--- src/rtl/alu_pkg.sv ---
// Shared definitions for the pipelined ALU: opcode encoding, flag bit
// positions inside {N,V,Z} and the PADDSB lane width.
package alu_pkg;

    typedef enum logic [2:0] {
        OP_ADD    = 3'b000,
        OP_SUB    = 3'b001,
        OP_XOR    = 3'b010,
        OP_RED    = 3'b011,
        OP_SLL    = 3'b100,
        OP_SRA    = 3'b101,
        OP_ROR    = 3'b110,
        OP_PADDSB = 3'b111
    } alu_op_e;

    // Bit positions inside a {N,V,Z} triple
    localparam int N_IDX = 2;
    localparam int V_IDX = 1;
    localparam int Z_IDX = 0;

    // Width of one PADDSB lane
    localparam int LANE_W = 4;

endpackage

--- src/rtl/alu_core.sv ---
// Purely combinational ALU datapath sitting between S1 and S2.
// Produces the result, its {N,V,Z}, the illegal marker and wr_nv, which
// tells the flag register whether N and V are written along with Z.
// Optional feature: define ALU_PADDSB_EN to build the PADDSB lane adder;
// without it opcode 111 is reported as illegal.
module alu_core
    import alu_pkg::*;
#(
    parameter int WIDTH = 16
) (
    input  alu_op_e          op,
    input  logic [WIDTH-1:0] a,
    input  logic [WIDTH-1:0] b,
    output logic [WIDTH-1:0] result,
    output logic [2:0]       nvz,
    output logic             illegal,
    output logic             wr_nv
);

    localparam int SH_W   = $clog2(WIDTH);
    localparam int NBYTES = WIDTH / 8;
    localparam logic [WIDTH-1:0] SAT_MAX = {1'b0, {(WIDTH-1){1'b1}}};
    localparam logic [WIDTH-1:0] SAT_MIN = {1'b1, {(WIDTH-1){1'b0}}};

    genvar gi;

    // Saturating add/sub: overflow is judged from the operand and raw result signs
    logic [WIDTH-1:0] add_raw;
    logic [WIDTH-1:0] sub_raw;
    logic             add_ovf;
    logic             sub_ovf;

    // Raw sums and signed overflow detection
    always_comb begin
        add_raw = a + b;
        sub_raw = a - b;
        add_ovf = (a[WIDTH-1] == b[WIDTH-1]) && (add_raw[WIDTH-1] != a[WIDTH-1]);
        sub_ovf = (a[WIDTH-1] != b[WIDTH-1]) && (sub_raw[WIDTH-1] != a[WIDTH-1]);
    end

    // Byte reduction: every byte sign-extended to WIDTH; the total always fits
    logic [WIDTH-1:0] a_byte_ext [NBYTES];
    logic [WIDTH-1:0] b_byte_ext [NBYTES];
    logic [WIDTH-1:0] red_sum;

    generate
        for (gi = 0; gi < NBYTES; gi++) begin : g_byte
            assign a_byte_ext[gi] = {{(WIDTH-8){a[8*gi+7]}}, a[8*gi +: 8]};
            assign b_byte_ext[gi] = {{(WIDTH-8){b[8*gi+7]}}, b[8*gi +: 8]};
        end
    endgenerate

    // Accumulate all sign-extended bytes of both operands
    always_comb begin
        red_sum = '0;
        for (int i = 0; i < NBYTES; i++) begin
            red_sum = red_sum + a_byte_ext[i] + b_byte_ext[i];
        end
    end

    // Shifter; a left shift by WIDTH (amount 0) yields zero, so ROR of 0 is a
    logic [SH_W-1:0]  shamt;
    logic [SH_W:0]    rot_left;
    logic [WIDTH-1:0] sll_res;
    logic [WIDTH-1:0] sra_res;
    logic [WIDTH-1:0] ror_res;

    // Shift and rotate results
    always_comb begin
        shamt    = b[SH_W-1:0];
        rot_left = (SH_W+1)'(WIDTH) - {1'b0, shamt};
        sll_res  = a << shamt;
        sra_res  = $signed(a) >>> shamt;
        ror_res  = (a >> shamt) | (a << rot_left);
    end

`ifdef ALU_PADDSB_EN
    localparam int LANES = WIDTH / LANE_W;
    localparam logic [LANE_W-1:0] LANE_MAX = {1'b0, {(LANE_W-1){1'b1}}};
    localparam logic [LANE_W-1:0] LANE_MIN = {1'b1, {(LANE_W-1){1'b0}}};

    logic [WIDTH-1:0] padd_res;

    generate
        for (gi = 0; gi < LANES; gi++) begin : g_lane
            logic [LANE_W:0] lane_sum;
            assign lane_sum = {a[gi*LANE_W+LANE_W-1], a[gi*LANE_W +: LANE_W]}
                            + {b[gi*LANE_W+LANE_W-1], b[gi*LANE_W +: LANE_W]};
            assign padd_res[gi*LANE_W +: LANE_W] =
                (lane_sum[LANE_W] != lane_sum[LANE_W-1])
                    ? (lane_sum[LANE_W] ? LANE_MIN : LANE_MAX)
                    : lane_sum[LANE_W-1:0];
        end
    endgenerate
`endif

    logic [WIDTH-1:0] res;
    logic             ovf;

    // Opcode select and {N,V,Z} formation
    always_comb begin
        res     = '0;
        ovf     = 1'b0;
        wr_nv   = 1'b0;
        illegal = 1'b0;
        case (op)
            OP_ADD: begin
                res   = add_ovf ? (a[WIDTH-1] ? SAT_MIN : SAT_MAX) : add_raw;
                ovf   = add_ovf;
                wr_nv = 1'b1;
            end
            OP_SUB: begin
                res   = sub_ovf ? (a[WIDTH-1] ? SAT_MIN : SAT_MAX) : sub_raw;
                ovf   = sub_ovf;
                wr_nv = 1'b1;
            end
            OP_XOR:    res = a ^ b;
            OP_RED:    res = red_sum;
            OP_SLL:    res = sll_res;
            OP_SRA:    res = sra_res;
            OP_ROR:    res = ror_res;
            OP_PADDSB: begin
`ifdef ALU_PADDSB_EN
                res = padd_res;
`else
                illegal = 1'b1;
`endif
            end
            default:   illegal = 1'b1;
        endcase

        result = res;
        nvz    = '0;
        if (!illegal) begin
            nvz[N_IDX] = wr_nv & res[WIDTH-1];
            nvz[V_IDX] = ovf;
            nvz[Z_IDX] = (res == '0);
        end
    end

endmodule

--- src/rtl/pipelined_alu.sv ---
// Two-stage valid/ready ALU pipeline. S1 registers the accepted operands,
// S2 registers the computed result; the architectural {N,V,Z} register is
// written when S2 hands its result off.
// Optional feature: define ALU_PADDSB_EN to execute PADDSB for opcode 111
// (passed down to alu_core).
module pipelined_alu
    import alu_pkg::*;
#(
    parameter int         WIDTH     = 16,   // multiple of 8, at least 16
    parameter logic [2:0] FLAG_INIT = 3'b000
) (
    input  logic             clk,
    input  logic             rst,
    input  logic             in_valid,
    output logic             in_ready,
    input  logic [WIDTH-1:0] in_a,
    input  logic [WIDTH-1:0] in_b,
    input  logic [2:0]       in_op,
    output logic             out_valid,
    input  logic             out_ready,
    output logic [WIDTH-1:0] out_result,
    output logic [2:0]       out_nvz,
    output logic             out_illegal,
    output logic [2:0]       flags
);

    // S1 state
    logic             s1_valid_q, s1_valid_d;
    logic [WIDTH-1:0] s1_a_q, s1_a_d;
    logic [WIDTH-1:0] s1_b_q, s1_b_d;
    alu_op_e          s1_op_q, s1_op_d;

    // S2 state
    logic             s2_valid_q, s2_valid_d;
    logic [WIDTH-1:0] s2_result_q, s2_result_d;
    logic [2:0]       s2_nvz_q, s2_nvz_d;
    logic             s2_illegal_q, s2_illegal_d;
    logic             s2_wr_nv_q, s2_wr_nv_d;

    // Architectural flags
    logic [2:0]       flags_q, flags_d;

    // Core outputs
    logic [WIDTH-1:0] core_result;
    logic [2:0]       core_nvz;
    logic             core_illegal;
    logic             core_wr_nv;

    logic             s1_advance;
    logic             accept;
    logic             retire;

    alu_core #(
        .WIDTH (WIDTH)
    ) u_core (
        .op      (s1_op_q),
        .a       (s1_a_q),
        .b       (s1_b_q),
        .result  (core_result),
        .nvz     (core_nvz),
        .illegal (core_illegal),
        .wr_nv   (core_wr_nv)
    );

    // Handshake control: S1 moves whenever S2 is empty or draining
    always_comb begin
        s1_advance = !s2_valid_q || out_ready;
        in_ready   = !s1_valid_q || s1_advance;
        accept     = in_valid && in_ready;
        retire     = s2_valid_q && out_ready;
    end

    // S1 next state: load on accept, empty when its content moves on
    always_comb begin
        s1_valid_d = s1_valid_q;
        s1_a_d     = s1_a_q;
        s1_b_d     = s1_b_q;
        s1_op_d    = s1_op_q;
        if (accept) begin
            s1_valid_d = 1'b1;
            s1_a_d     = in_a;
            s1_b_d     = in_b;
            s1_op_d    = alu_op_e'(in_op);
        end else if (s1_advance) begin
            s1_valid_d = 1'b0;
        end
    end

    // S2 next state: capture the core output when S1 advances, else hold
    always_comb begin
        s2_valid_d   = s2_valid_q;
        s2_result_d  = s2_result_q;
        s2_nvz_d     = s2_nvz_q;
        s2_illegal_d = s2_illegal_q;
        s2_wr_nv_d   = s2_wr_nv_q;
        if (s1_advance) begin
            s2_valid_d = s1_valid_q;
            if (s1_valid_q) begin
                s2_result_d  = core_result;
                s2_nvz_d     = core_nvz;
                s2_illegal_d = core_illegal;
                s2_wr_nv_d   = core_wr_nv;
            end
        end
    end

    // Flag update on retirement: ADD/SUB write all three, others only Z
    always_comb begin
        flags_d = flags_q;
        if (retire && !s2_illegal_q) begin
            if (s2_wr_nv_q) begin
                flags_d = s2_nvz_q;
            end else begin
                flags_d[Z_IDX] = s2_nvz_q[Z_IDX];
            end
        end
    end

    // State registers with asynchronous reset; in-flight work is dropped
    always_ff @(posedge clk or posedge rst) begin
        if (rst) begin
            s1_valid_q   <= 1'b0;
            s1_a_q       <= '0;
            s1_b_q       <= '0;
            s1_op_q      <= OP_ADD;
            s2_valid_q   <= 1'b0;
            s2_result_q  <= '0;
            s2_nvz_q     <= '0;
            s2_illegal_q <= 1'b0;
            s2_wr_nv_q   <= 1'b0;
            flags_q      <= FLAG_INIT;
        end else begin
            s1_valid_q   <= s1_valid_d;
            s1_a_q       <= s1_a_d;
            s1_b_q       <= s1_b_d;
            s1_op_q      <= s1_op_d;
            s2_valid_q   <= s2_valid_d;
            s2_result_q  <= s2_result_d;
            s2_nvz_q     <= s2_nvz_d;
            s2_illegal_q <= s2_illegal_d;
            s2_wr_nv_q   <= s2_wr_nv_d;
            flags_q      <= flags_d;
        end
    end

    // Output view of S2 and the flag register
    always_comb begin
        out_valid   = s2_valid_q;
        out_result  = s2_result_q;
        out_nvz     = s2_nvz_q;
        out_illegal = s2_illegal_q;
        flags       = flags_q;
    end

endmodule

--- config.mk ---
export PLATFORM = asap7
export DESIGN_NAME = pipelined_alu
export DESIGN_NICKNAME = d
export VERILOG_FILES = /design/src/rtl/alu_pkg.sv /design/src/rtl/alu_core.sv /design/src/rtl/pipelined_alu.sv
export SDC_FILE = /design/constraint.sdc
export NUM_CORES = 1
export LEC_CHECK = 0
export ABC_AREA = 1
export BUFFER_PORTS_ARGS = -buffer_cell BUFx2_ASAP7_75t_R
export CORE_MARGIN = 0.75
export CORE_UTILIZATION = 25
export CORNER = BC
export DETAILED_ROUTE_END_ITERATION = 16
export SLEW_MARGIN = 0
export SYNTH_ARGS = -nofsm -noshare
export SYNTH_HDL_FRONTEND = slang
export SYNTH_SLANG_ARGS = --single-unit
--- constraint.sdc ---
# times in ps, capacitances in fF
create_clock -name clk -period 485 [get_ports clk]
set_input_delay 24.25 -clock clk [delete_from_list [all_inputs] [get_ports clk]]
set_output_delay 24.25 -clock clk [all_outputs]
set_load 5 [all_outputs]
==> metrics, run 1 <==
status finished clean; Gate Count Post-Synth 1206; Pre-antenna DRT Iters 4; fin area 145 um^2; Tmin final 472 ps; routed vias 10610; CP Launch Type flip-flop; data arrival time of the critical path 509 ps; Antenna diodes 0; IO Port Bufs 63; Clock Skew 2.37 ps; Yosys top cell area share 17.2%; pwr/cell area 12500 nW/um^2; Crit Path Max Fanout 6; largest area contributor in the netlist DFFASRHQNx1; Clock power frac 10.1%; Fmax 2.12 GHz; Initial Util 25.3%; Leak 0.0822 uW; asr flop ratio synth 100%; Seq pwr share 14.6%; max_slew headroom 27.7%; final hold violations 0; routed length on M2 1430 um; Die ar. 609 um^2; CP cell instances XNOR2x2 > NOR2x1 > NAND2x1 > NOR2x1 > NOR2x1 > FAx1 > FAx1 > XOR2x2 > AOI21x1 > INVx1 > AOI21x1 > OAI21x1 > AOI21x1 > NOR2x1 > NAND2x1 > AOI21x1 > NAND2x1 > NOR2x1 > NAND3x1 > OAI21x1; max-cap viol count 0; Main synth FF type DFFASRHQNx1; Internal 831 uW; fraction of layout cells with a size suffix above 1 18.8%; gr usage total 7.18%; Post-Place Worst Slack 18.0 ps; Clock Tree Root BUFx8; Slew @ Worst Pin 231 ps; CTS tree done; clk buf depth 2; Num CTS Buffers 9; FP Rows 85; DP Area 142 um^2; Synth area leaders DFFASRHQNx1, NOR2x1, OAI21x1; largest net degree at the start of global routing 62; M4 wire len 329 um; Die Y 24.7 um; Core ar. 532 um^2; Comb pwr share 75.3%; post-layout util 27.3%; Yosys reg bits 61; fin worst setup slack 13.2 ps; Switching Fraction 54.4%; Post-DP HPWL 3040 um; Skew-Pair Late Insertion Delay 43 ps; Worst-path clk slew 12 ps; Synth top cells by count NOR2x1, NAND2x1, INVx1; Via density 7.20; crit path capture type flip-flop; post-cts resize count 0; area grow syn2layout 8.25%; io pins 64; first-pass GRT wire length 5450 um; Peak VDD IR 2.92 mV; crit-path max cell delay 65 ps; Setup Crit Path Kind reg -> reg; gpl congestion 0.603; DR iter-0 viols 227; Fill cells 2486; M3 Routed Length 1770 um; # H-tree levels 3; Nets 1351; vias in the first global route 9554; Die Width 24.7 um; GRT overflow 0; Psw 991 uW; critical path's most frequent cell NOR2x1; Avg Inst Size Synth 0.111 um^2; Critical Path RT 522 ps; setup_tns 0 ps; clk sinks 61; Slowest cell on crit path FAx1; Synth warnings 1; Antenna Violating Nets Remaining 0; hold crit path type in -> reg; Yosys cell types 38; Setup Viol. Count Final 0; Slew Limit Fails 0; most numerous cell in the Yosys netlist NOR2x1; synthesized cell area 134 um^2; register area share after synthesis 17.2%; WL/cell 2.44 um; DRC 0; final period utilization 97.3%; WHS 2.07 ps; RSZ-0062 raised after global routing false; final WL 3600 um
## worst max-delay path: cells and delay by family, from the launching register on
family          cells  cell delay (ps)
compound gates      6               76
xor+xnor            2               71
fa+ha+maj           2              128
buf+inv             1               10
flops               1               59
simple gates        9              117
## metrics by stage
stage,instances,power (uW)
finish,1474,1820
global route,1474,1890
CTS,1470,1820
detailed placement,1450,1630
global placement,1450,1620
floorplan,1266,1470
## layout make-up
| cell class | count | area [um^2] | share of cell area, % |
|---|---|---|---|
| clock inverter | 7 | 0.889 | 0.612 |
| timing repair buffer | 90 | 6.90 | 4.75 |
| tie | 61 | 2.67 | 1.84 |
| inverter | 145 | 6.49 | 4.46 |
| sequential | 61 | 23.1 | 15.9 |
| clock buffer | 9 | 1.57 | 1.08 |
| tap | 170 | 4.96 | 3.41 |
| multi-input combinational | 931 | 98.7 | 67.9 |
## state kept, by name, indices dropped and copies added, names as in the netlist
name	flops
flags	3
out_illegal	1
out_nvz	3
out_result	16
out_valid	1
s1_a_q	16
s1_b_q	16
s1_op_q	3
s1_valid_q	1
s2_wr_nv_q	1
## what timing repair did
| action | in CTS | in global routing |
|---|---|---|
| endpoints found under the setup margin | 0 | 1 |
| hold endpoints to repair | 4 | 0 |
| setup buffers | 0 | 4 |
| hold buffers | 4 | 0 |
## kinds of logic (layout without fill, tap and decap cells)
| kind of cell | count (synthesis) | after routing | share of synthesized area [%] |
|---|---|---|---|
| and+or+nand+nor | 465 | 465 | 32.0 |
| AOI/OAI and AO/OA | 385 | 385 | 31.5 |
| buffers and inverters | 213 | 251 | 9.20 |
| xor gates and xnor gates | 64 | 64 | 7.65 |
| DFF | 61 | 61 | 17.2 |
| adders and majority gates | 17 | 17 | 2.37 |
| other | 1 | 61 | 0.0326 |
## layout by cell type (no fill, tap or decap)
cell,count
BUFx8,9
OAI22x1,5
AO22x1,1
OA22x2,1
TIEHIx1,61
NOR2x2,1
AO32x1,1
XNOR2x2,16
NAND2x2,8
AO221x1,1
INVx4,3
NOR3x1,7
XOR2x2,48
INVx1,137
OAI21x1,121
OR3x1,3
AOI21x1,103
NAND3x1,17
BUFx2,67
INVx3,2
CKINVDCx5p33,1
AND4x1,1
DFFASRHQNx1,61
AOI221x1,2
NOR2x1,203
OA21x2,34
MAJx2,4
AND2x2,15
OR2x2,3
FAx1,13
AND3x1,59
NAND2x1,147
AOI22x1,7
BUFx3,23
AOI211x1,5
INVx2,6
INVx5,3
AND2x4,1
AO21x1,104
## power by group through the flow
stage	Sequential [uW]	Combinational, uW	Clock [uW]
after detailed placement	271	1360	0
after floorplan	248	1220	0
after global placement	271	1350	0
after global routing	270	1420	194
final	267	1370	184
after CTS	268	1360	187
## final timing paths
kind                                 from        endpoint  slack, ps  cells after the start
setup / recovery                s1_a_q[5]      out_nvz[0]         13                     20
hold / removal                  out_ready       out_valid          2                      3
setup reg to reg                s1_a_q[5]      out_nvz[0]         13                     20
hold reg to reg            out_result[11]  out_result[11]         40                      1
max in group asynchronous             rst       s1_a_q[3]        411                      2
min in group asynchronous             rst        flags[2]         20                      2
## per-layer routing
| layer | share of wire (%) | vias to the layer above | global-route usage [%] |
|---|---|---|---|
| M3 | 49 | 563 | 14.7 |
| M6 | 0 | 0 | 0 |
| M4 | 9.1 | 71 | 2.03 |
| M7 | 0 | - | 0 |
| M2 | 40 | 5965 | 16.9 |
| M1 | - | 4011 | - |
| M5 | 1.8 | 0 | 1.11 |
Power figures use the tool's default switching activity.
==> run 2, diff against run 1 <==
--- a/config.mk
+++ b/config.mk
@@ -8,9 +8,10 @@
 export ABC_AREA = 1
 export BUFFER_PORTS_ARGS = -buffer_cell BUFx2_ASAP7_75t_R
 export CORE_MARGIN = 0.75
-export CORE_UTILIZATION = 25
+export CORE_UTILIZATION = 50
 export CORNER = BC
 export DETAILED_ROUTE_END_ITERATION = 16
+export PLACE_DENSITY = 0.72
 export SLEW_MARGIN = 0
 export SYNTH_ARGS = -nofsm -noshare
 export SYNTH_HDL_FRONTEND = slang
==> run 2 against run 1 <==
Compared with the run above:
- sequential share of layout area shrank 0.12 points
- fmax increased by 0.23%
- power decreased by 0.23%
- critical path depth unchanged
==> metrics, run 2 (synthesis results as in run 1) <==
status finished clean (unchanged); gpl congestion 0.624 (was 0.603); M2 Use GR 30.0% (was 16.9%); fraction of layout cells with a size suffix above 1 21.1% (was 18.8%); Psw 965 uW (was 991 uW); Core ar. 265 um^2 (was 532 um^2); Tmin final 471 ps (was 472 ps); RSZ-0062 raised after global routing false (unchanged); Fill cells 1488 (was 2486); first-pass GRT wire length 5080 um (was 5450 um); Crit Path Max Fanout 5 (was 6); Die Width 17.9 um (was 24.7 um); Fmax 2.12 GHz (about the same); CP cell instances XNOR2x2 > NOR2x1 > NAND2x1 > NOR2x1 > NOR2x1 > FAx1 > FAx1 > XOR2x2 > AOI21x1 > INVx1 > AOI21x1 > OAI21x1 > AOI21x1 > NOR2x1 > NAND2x1 > AOI21x1 > NAND2x1 > NOR2x1 > NAND3x1 > OAI21x1 (unchanged); Clock Tree Root BUFx4 (was BUFx8); Setup Viol. Count Final 0 (unchanged); Internal 853 uW (was 831 uW); post-layout util 55.2% (was 27.3%); Clock power frac 9.9% (was 10.1%); IO Port Bufs 63 (unchanged); Nets 1389 (was 1351); Antenna diodes 0 (unchanged); crit-path max cell delay 65 ps (about the same); vias in the first global route 9573 (was 9554); max-cap viol count 0 (unchanged); hold crit path type in -> reg (unchanged); Die ar. 320 um^2 (was 609 um^2); io pins 64 (unchanged); register area 23.1 um^2 (unchanged); Worst-path clk slew 18 ps (was 12 ps); Num CTS Buffers 9 (unchanged); Final Non-Filler Cells 1462 (was 1474); Switching Fraction 53.1% (was 54.4%); final hold violations 0 (unchanged); R2R setup slack 14 ps (was 13 ps); gr usage total 12.5% (was 7.18%); # H-tree levels 3 (unchanged); most common cell after layout, fill and taps aside NOR2x1 (unchanged); Skew-Pair Late Insertion Delay 49 ps (was 43 ps); critical path's most frequent cell NOR2x1 (unchanged); Clock Skew 3.83 ps (was 2.37 ps); Critical Path RT 529 ps (was 522 ps); DRC 0 (unchanged); Initial Util 50.6% (was 25.3%); DR iter-0 viols 232 (was 227); Pre-antenna DRT Iters 3 (was 4); CP Launch Type flip-flop (unchanged); pwr/cell area 12400 nW/um^2 (was 12500 nW/um^2); GRT overflow 0 (unchanged); final period utilization 97.1% (was 97.3%); Leak 0.0839 uW (was 0.0822 uW); most frequent cells in the layout NOR2x1, NAND2x1, INVx1 (unchanged); crit path capture type flip-flop (unchanged); DP Area 141 um^2 (was 142 um^2); data arrival time of the critical path 514 ps (was 509 ps); grt M4 use 2.31% (was 2.03%); Top Usage Layer GRT M2 (unchanged); setup_tns 0 ps (unchanged); M3 Use GR 26.4% (was 14.7%); clk buf depth 2 (unchanged); Via density 7.39 (was 7.20); Slowest cell on crit path FAx1 (unchanged); multi-input logic area 98.7 um^2 (unchanged); Antenna Violating Nets Remaining 0 (unchanged); post-cts resize count 0 (unchanged); Peak VDD IR 5.22 mV (was 2.92 mV); Slew @ Worst Pin 232 ps (was 231 ps); clk sinks 61 (unchanged); largest net degree at the start of global routing 62 (unchanged); DP Cell Count 1399 (was 1450); FP Rows 60 (was 85); Setup Crit Path Kind reg -> reg (unchanged); Post-DP HPWL 2740 um (was 3040 um); CTS tree done (unchanged); Seq pwr share 14.7% (was 14.6%); Slew Limit Fails 0 (unchanged); final WL 3310 um (was 3600 um); routed vias 10805 (was 10610); Die Y 17.9 um (was 24.7 um); max_slew headroom 27.5% (was 27.7%); area grow syn2layout 9.05% (was 8.25%); fin area 146 um^2 (was 145 um^2); WL/cell 2.26 um (was 2.44 um); Comb pwr share 75.4% (was 75.3%)
==> run 2: timing repair <==
item                                   4_1_cts  5_1_grt
setup endpoints to repair                    0        1
endpoints found under the hold margin       36        2
setup buffers                                0        7
hold buffers                                38        2
==> run 2: path summary, 6_finish.rpt <==
path	end	from	cells after the start
hold / removal	s1_b_q[8]	in_b[8]	4
setup / recovery	out_nvz[0]	s1_b_q[6]	20
min in group asynchronous	out_result[12]	rst	2
max in group asynchronous	s1_b_q[3]	rst	2
hold reg to reg	out_result[11]	out_result[11]	1
setup reg to reg	out_nvz[0]	s1_b_q[6]	20
==> run 2: critical path: cells and delay by family (launching register included) <==
family | cells | cell delay, ps
XOR/XNOR | 2 | 72
flip-flops | 1 | 59
buffers and inverters | 1 | 9
AND/OR/NAND/NOR | 9 | 113
AO/OA/AOI/OAI | 6 | 77
adder cells (fa/ha/maj) | 2 | 130
==> run 2: layout make-up <==
class / instances / share of cell area, %
clock buffer: 15 / 1.39
inverter: 145 / 4.43
tie: 61 / 1.82
timing repair buffer: 128 / 6.66
clock inverter: 1 / 0.0598
multi-input combinational: 931 / 67.4
sequential: 61 / 15.8
tap: 120 / 2.39
==> run 2: power groups by stage <==
stage	clock network (uW)	registers (uW)	logic [uW]
after floorplan	0	248	1220
after global placement	0	271	1330
after detailed placement	0	272	1340
after CTS	181	268	1350
after global routing	187	270	1420
final	181	267	1370
==> run 2: through the flow <==
step / setup slack [ps] / hold slack [ps] / total power (uW)
finish: 14.3 / 6.33 / 1820
global route: 0.462 / 5.24 / 1880
floorplan: 2.80 / 19.9 / 1470
global placement: 31.3 / 34.6 / 1600
CTS: 14.6 / 0.401 / 1800
detailed placement: 18.7 / 35.1 / 1610
==> run 2: per-layer routing <==
| layer | wire length, um | part of all wire (%) |
|---|---|---|
| M2 | 1210 | 37 |
| M3 | 1680 | 51 |
| M4 | 353 | 11 |
| M5 | 57 | 1.7 |
| M6 | 0 | 0 |
| M7 | 0 | 0 |
==> run 3, diff against run 2 <==
--- a/config.mk
+++ b/config.mk
@@ -11,7 +11,7 @@
 export CORE_UTILIZATION = 50
 export CORNER = BC
 export DETAILED_ROUTE_END_ITERATION = 16
-export PLACE_DENSITY = 0.72
+export PLACE_DENSITY = 0.7
 export SLEW_MARGIN = 0
 export SYNTH_ARGS = -nofsm -noshare
 export SYNTH_HDL_FRONTEND = slang
==> constraint.sdc (replaced) <==
# times in ps, capacitances in fF
create_clock -name clk -period 530 [get_ports clk]
set_input_delay 26.5 -clock clk [delete_from_list [all_inputs] [get_ports clk]]
set_output_delay 26.5 -clock clk [all_outputs]
set_load 5 [all_outputs]
==> run 3 against run 2 <==
Compared with the run above:
- clock skew up 0.61 ps
- first-iteration DRC count down 9.9%
- power down 11%
- die area unchanged
- register-to-register slack better by 24 ps
- core utilization down 0.59 points
==> metrics, run 3 (synthesis results as in run 1) <==
Comb pwr share 76.0% (was 75.4%); status finished clean (unchanged); Post-DP HPWL 2750 um (was 2740 um); Antenna diodes 0 (unchanged); final WL 3330 um (was 3310 um); setup_tns 0 ps (unchanged); Skew-Pair Late Insertion Delay 49 ps (about the same); # H-tree levels 3 (unchanged); Crit Path Max Fanout 8 (was 5); Die Y 17.9 um (unchanged); DR iter-0 viols 209 (was 232); Setup Fix Bufs, Post-CTS 0 (unchanged); DP Cell Count 1391 (was 1399); most common cell after layout, fill and taps aside NOR2x1 (unchanged); critical path's most frequent cell AOI21x1 (was NOR2x1); crit path capture type flip-flop (unchanged); Fill cells 1502 (was 1488); Critical Path RT 565 ps (was 529 ps); GRT overflow 0 (unchanged); clk sinks 61 (unchanged); Total Power 1620 uW (was 1820 uW); Initial Util 50.6% (unchanged); fin worst setup slack 38.7 ps (was 14.3 ps); register area 23.1 um^2 (unchanged); depth of the most critical reg-to-reg path 19 (was 20); crit path from s1_a_q[5] (was s1_b_q[6]); Clock power frac 8.7% (was 9.9%); CP Launch Type flip-flop (unchanged); final hold violations 0 (unchanged); Slew Limit Fails 0 (unchanged); gpl congestion 0.632 (was 0.624); Tmin final 491 ps (was 471 ps); FP Rows 60 (unchanged); hold crit path type in -> reg (unchanged); Psw 885 uW (was 965 uW); Internal 739 uW (was 853 uW); gr usage total 12.7% (was 12.5%); reg2reg start s1_a_q[5] (was s1_b_q[6]); DRC 0 (unchanged); Via density 7.47 (was 7.39); data arrival time of the critical path 526 ps (was 514 ps); pwr/cell area 11200 nW/um^2 (was 12400 nW/um^2); Slowest cell on crit path FAx1 (unchanged); Peak VDD IR 5.26 mV (was 5.22 mV); Setup Viol. Count Final 0 (unchanged); RR Endpoint out_nvz[0] (unchanged); WL/cell 2.30 um (was 2.26 um); CTS tree done (unchanged); Core ar. 265 um^2 (unchanged); IO Port Bufs 63 (unchanged); vias in the first global route 9470 (was 9573); CP cell instances XOR2x2 > NAND2x2 > OAI21x1 > NOR2x1 > FAx1 > FAx1 > XOR2x2 > AOI21x1 > INVx1 > AOI21x1 > OAI21x1 > AOI21x1 > NOR2x1 > NAND2x1 > AOI21x1 > NAND2x1 > NOR2x1 > NAND3x1 > OAI21x1 (was XNOR2x2 > NOR2x1 > NAND2x1 > NOR2x1 > NOR2x1 > FAx1 > FAx1 > XOR2x2 > AOI21x1 > INVx1 > AOI21x1 > OAI21x1 > AOI21x1 > NOR2x1 > NAND2x1 > AOI21x1 > NAND2x1 > NOR2x1 > NAND3x1 > OAI21x1); fraction of layout cells with a size suffix above 1 20.1% (was 21.1%); Antenna Violating Nets Remaining 0 (unchanged); Clock Tree Root BUFx4 (unchanged); Pre-antenna DRT Iters 4 (was 3); Worst-path clk slew 17 ps (was 18 ps); Nets 1374 (was 1389); Final Non-Filler Cells 1447 (was 1462); Slew @ Worst Pin 236 ps (was 232 ps); io pins 64 (unchanged); Clock Skew 4.44 ps (was 3.83 ps); Num CTS Buffers 9 (unchanged); Fmax 2.04 GHz (was 2.12 GHz); clk buf depth 2 (unchanged); RSZ-0062 raised after global routing false (unchanged); worst setup path end out_nvz[0] (unchanged); first-pass GRT wire length 5110 um (was 5080 um); multi-input logic area 98.7 um^2 (unchanged); largest net degree at the start of global routing 62 (unchanged); Switching Fraction 54.5% (was 53.1%); Hold Crit Depth 3 (was 4); Leak 0.0826 uW (was 0.0839 uW); Post-Place Worst Slack 48.3 ps (was 18.7 ps); area grow syn2layout 7.88% (was 9.05%); Die Width 17.9 um (unchanged); crit-path max cell delay 68 ps (was 65 ps); most frequent cells in the layout NOR2x1, NAND2x1, INVx1 (unchanged); Seq pwr share 15.2% (was 14.7%); Setup Crit Path Kind reg -> reg (unchanged); WHS 3.32 ps (was 6.33 ps); max_slew headroom 26.2% (was 27.5%); Die ar. 320 um^2 (unchanged); R2R setup slack 39 ps (was 14 ps); final period utilization 92.7% (was 97.1%); routed vias 10802 (was 10805); max-cap viol count 0 (unchanged)
run 3: through the flow:
step | instance area (um^2) | utilization, %
3_5_place_dp | 140 | 52.8
2_1_floorplan | 137 | -
3_3_place_gp | 140 | 52.8
4_1_cts | 144 | 54.5
5_1_grt | 145 | 54.6
6_report | 145 | 54.6
run 3: critical path: cells and delay by family, from the launching register on:
family / cells / cell delay, ps
adder cells (fa/ha/maj): 2 / 133
AO/OA/AOI/OAI: 7 / 96
XOR/XNOR: 2 / 90
AND/OR/NAND/NOR: 7 / 80
flip-flops: 1 / 63
buffers and inverters: 1 / 11
run 3: cell type report:
class                           instances  area share (%)
Multi-Input combinational cell        931            68.2
Sequential cell                        61            16.0
Timing Repair Buffer                  113            5.92
Inverter                              145            4.47
Tap cell                              120            2.42
Tie cell                               61            1.84
Clock buffer                           12           0.966
Clock inverter                          4           0.252
run 3: what timing repair did:
| action | in CTS | in global routing |
|---|---|---|
| endpoints found under the hold margin | 36 | 2 |
| resized for setup | 0 | 0 |
| hold buffers | 37 | 2 |
| setup endpoints to repair | 0 | 0 |
run 3: per-layer routing:
metal | global-route usage, % | routed length [um]
M7 | 0 | 0
M6 | 0 | 0
M5 | 1.97 | 59
M4 | 2.92 | 362
M3 | 26.1 | 1680
M2 | 30.6 | 1240
run 3: power groups by stage:
stage                     logic (uW)  clock network, uW  registers, uW
after global placement          1210                  0            251
after global routing            1280                148            250
after CTS                       1230                142            248
final                           1230                142            248
after floorplan                 1110                  0            227
after detailed placement        1220                  0            252
run 3: worst min-delay path by stage:
stage | end | slack (ps) | startpoint
floorplan | out_valid | 22 | out_ready
global placement | out_valid | 37 | out_ready
detailed placement | out_valid | 37 | out_ready
CTS | s1_b_q[5] | 0.6 | in_b[5]
global route | s1_b_q[4] | 0.2 | in_b[4]
finish | s1_b_q[4] | 3 | in_b[4]
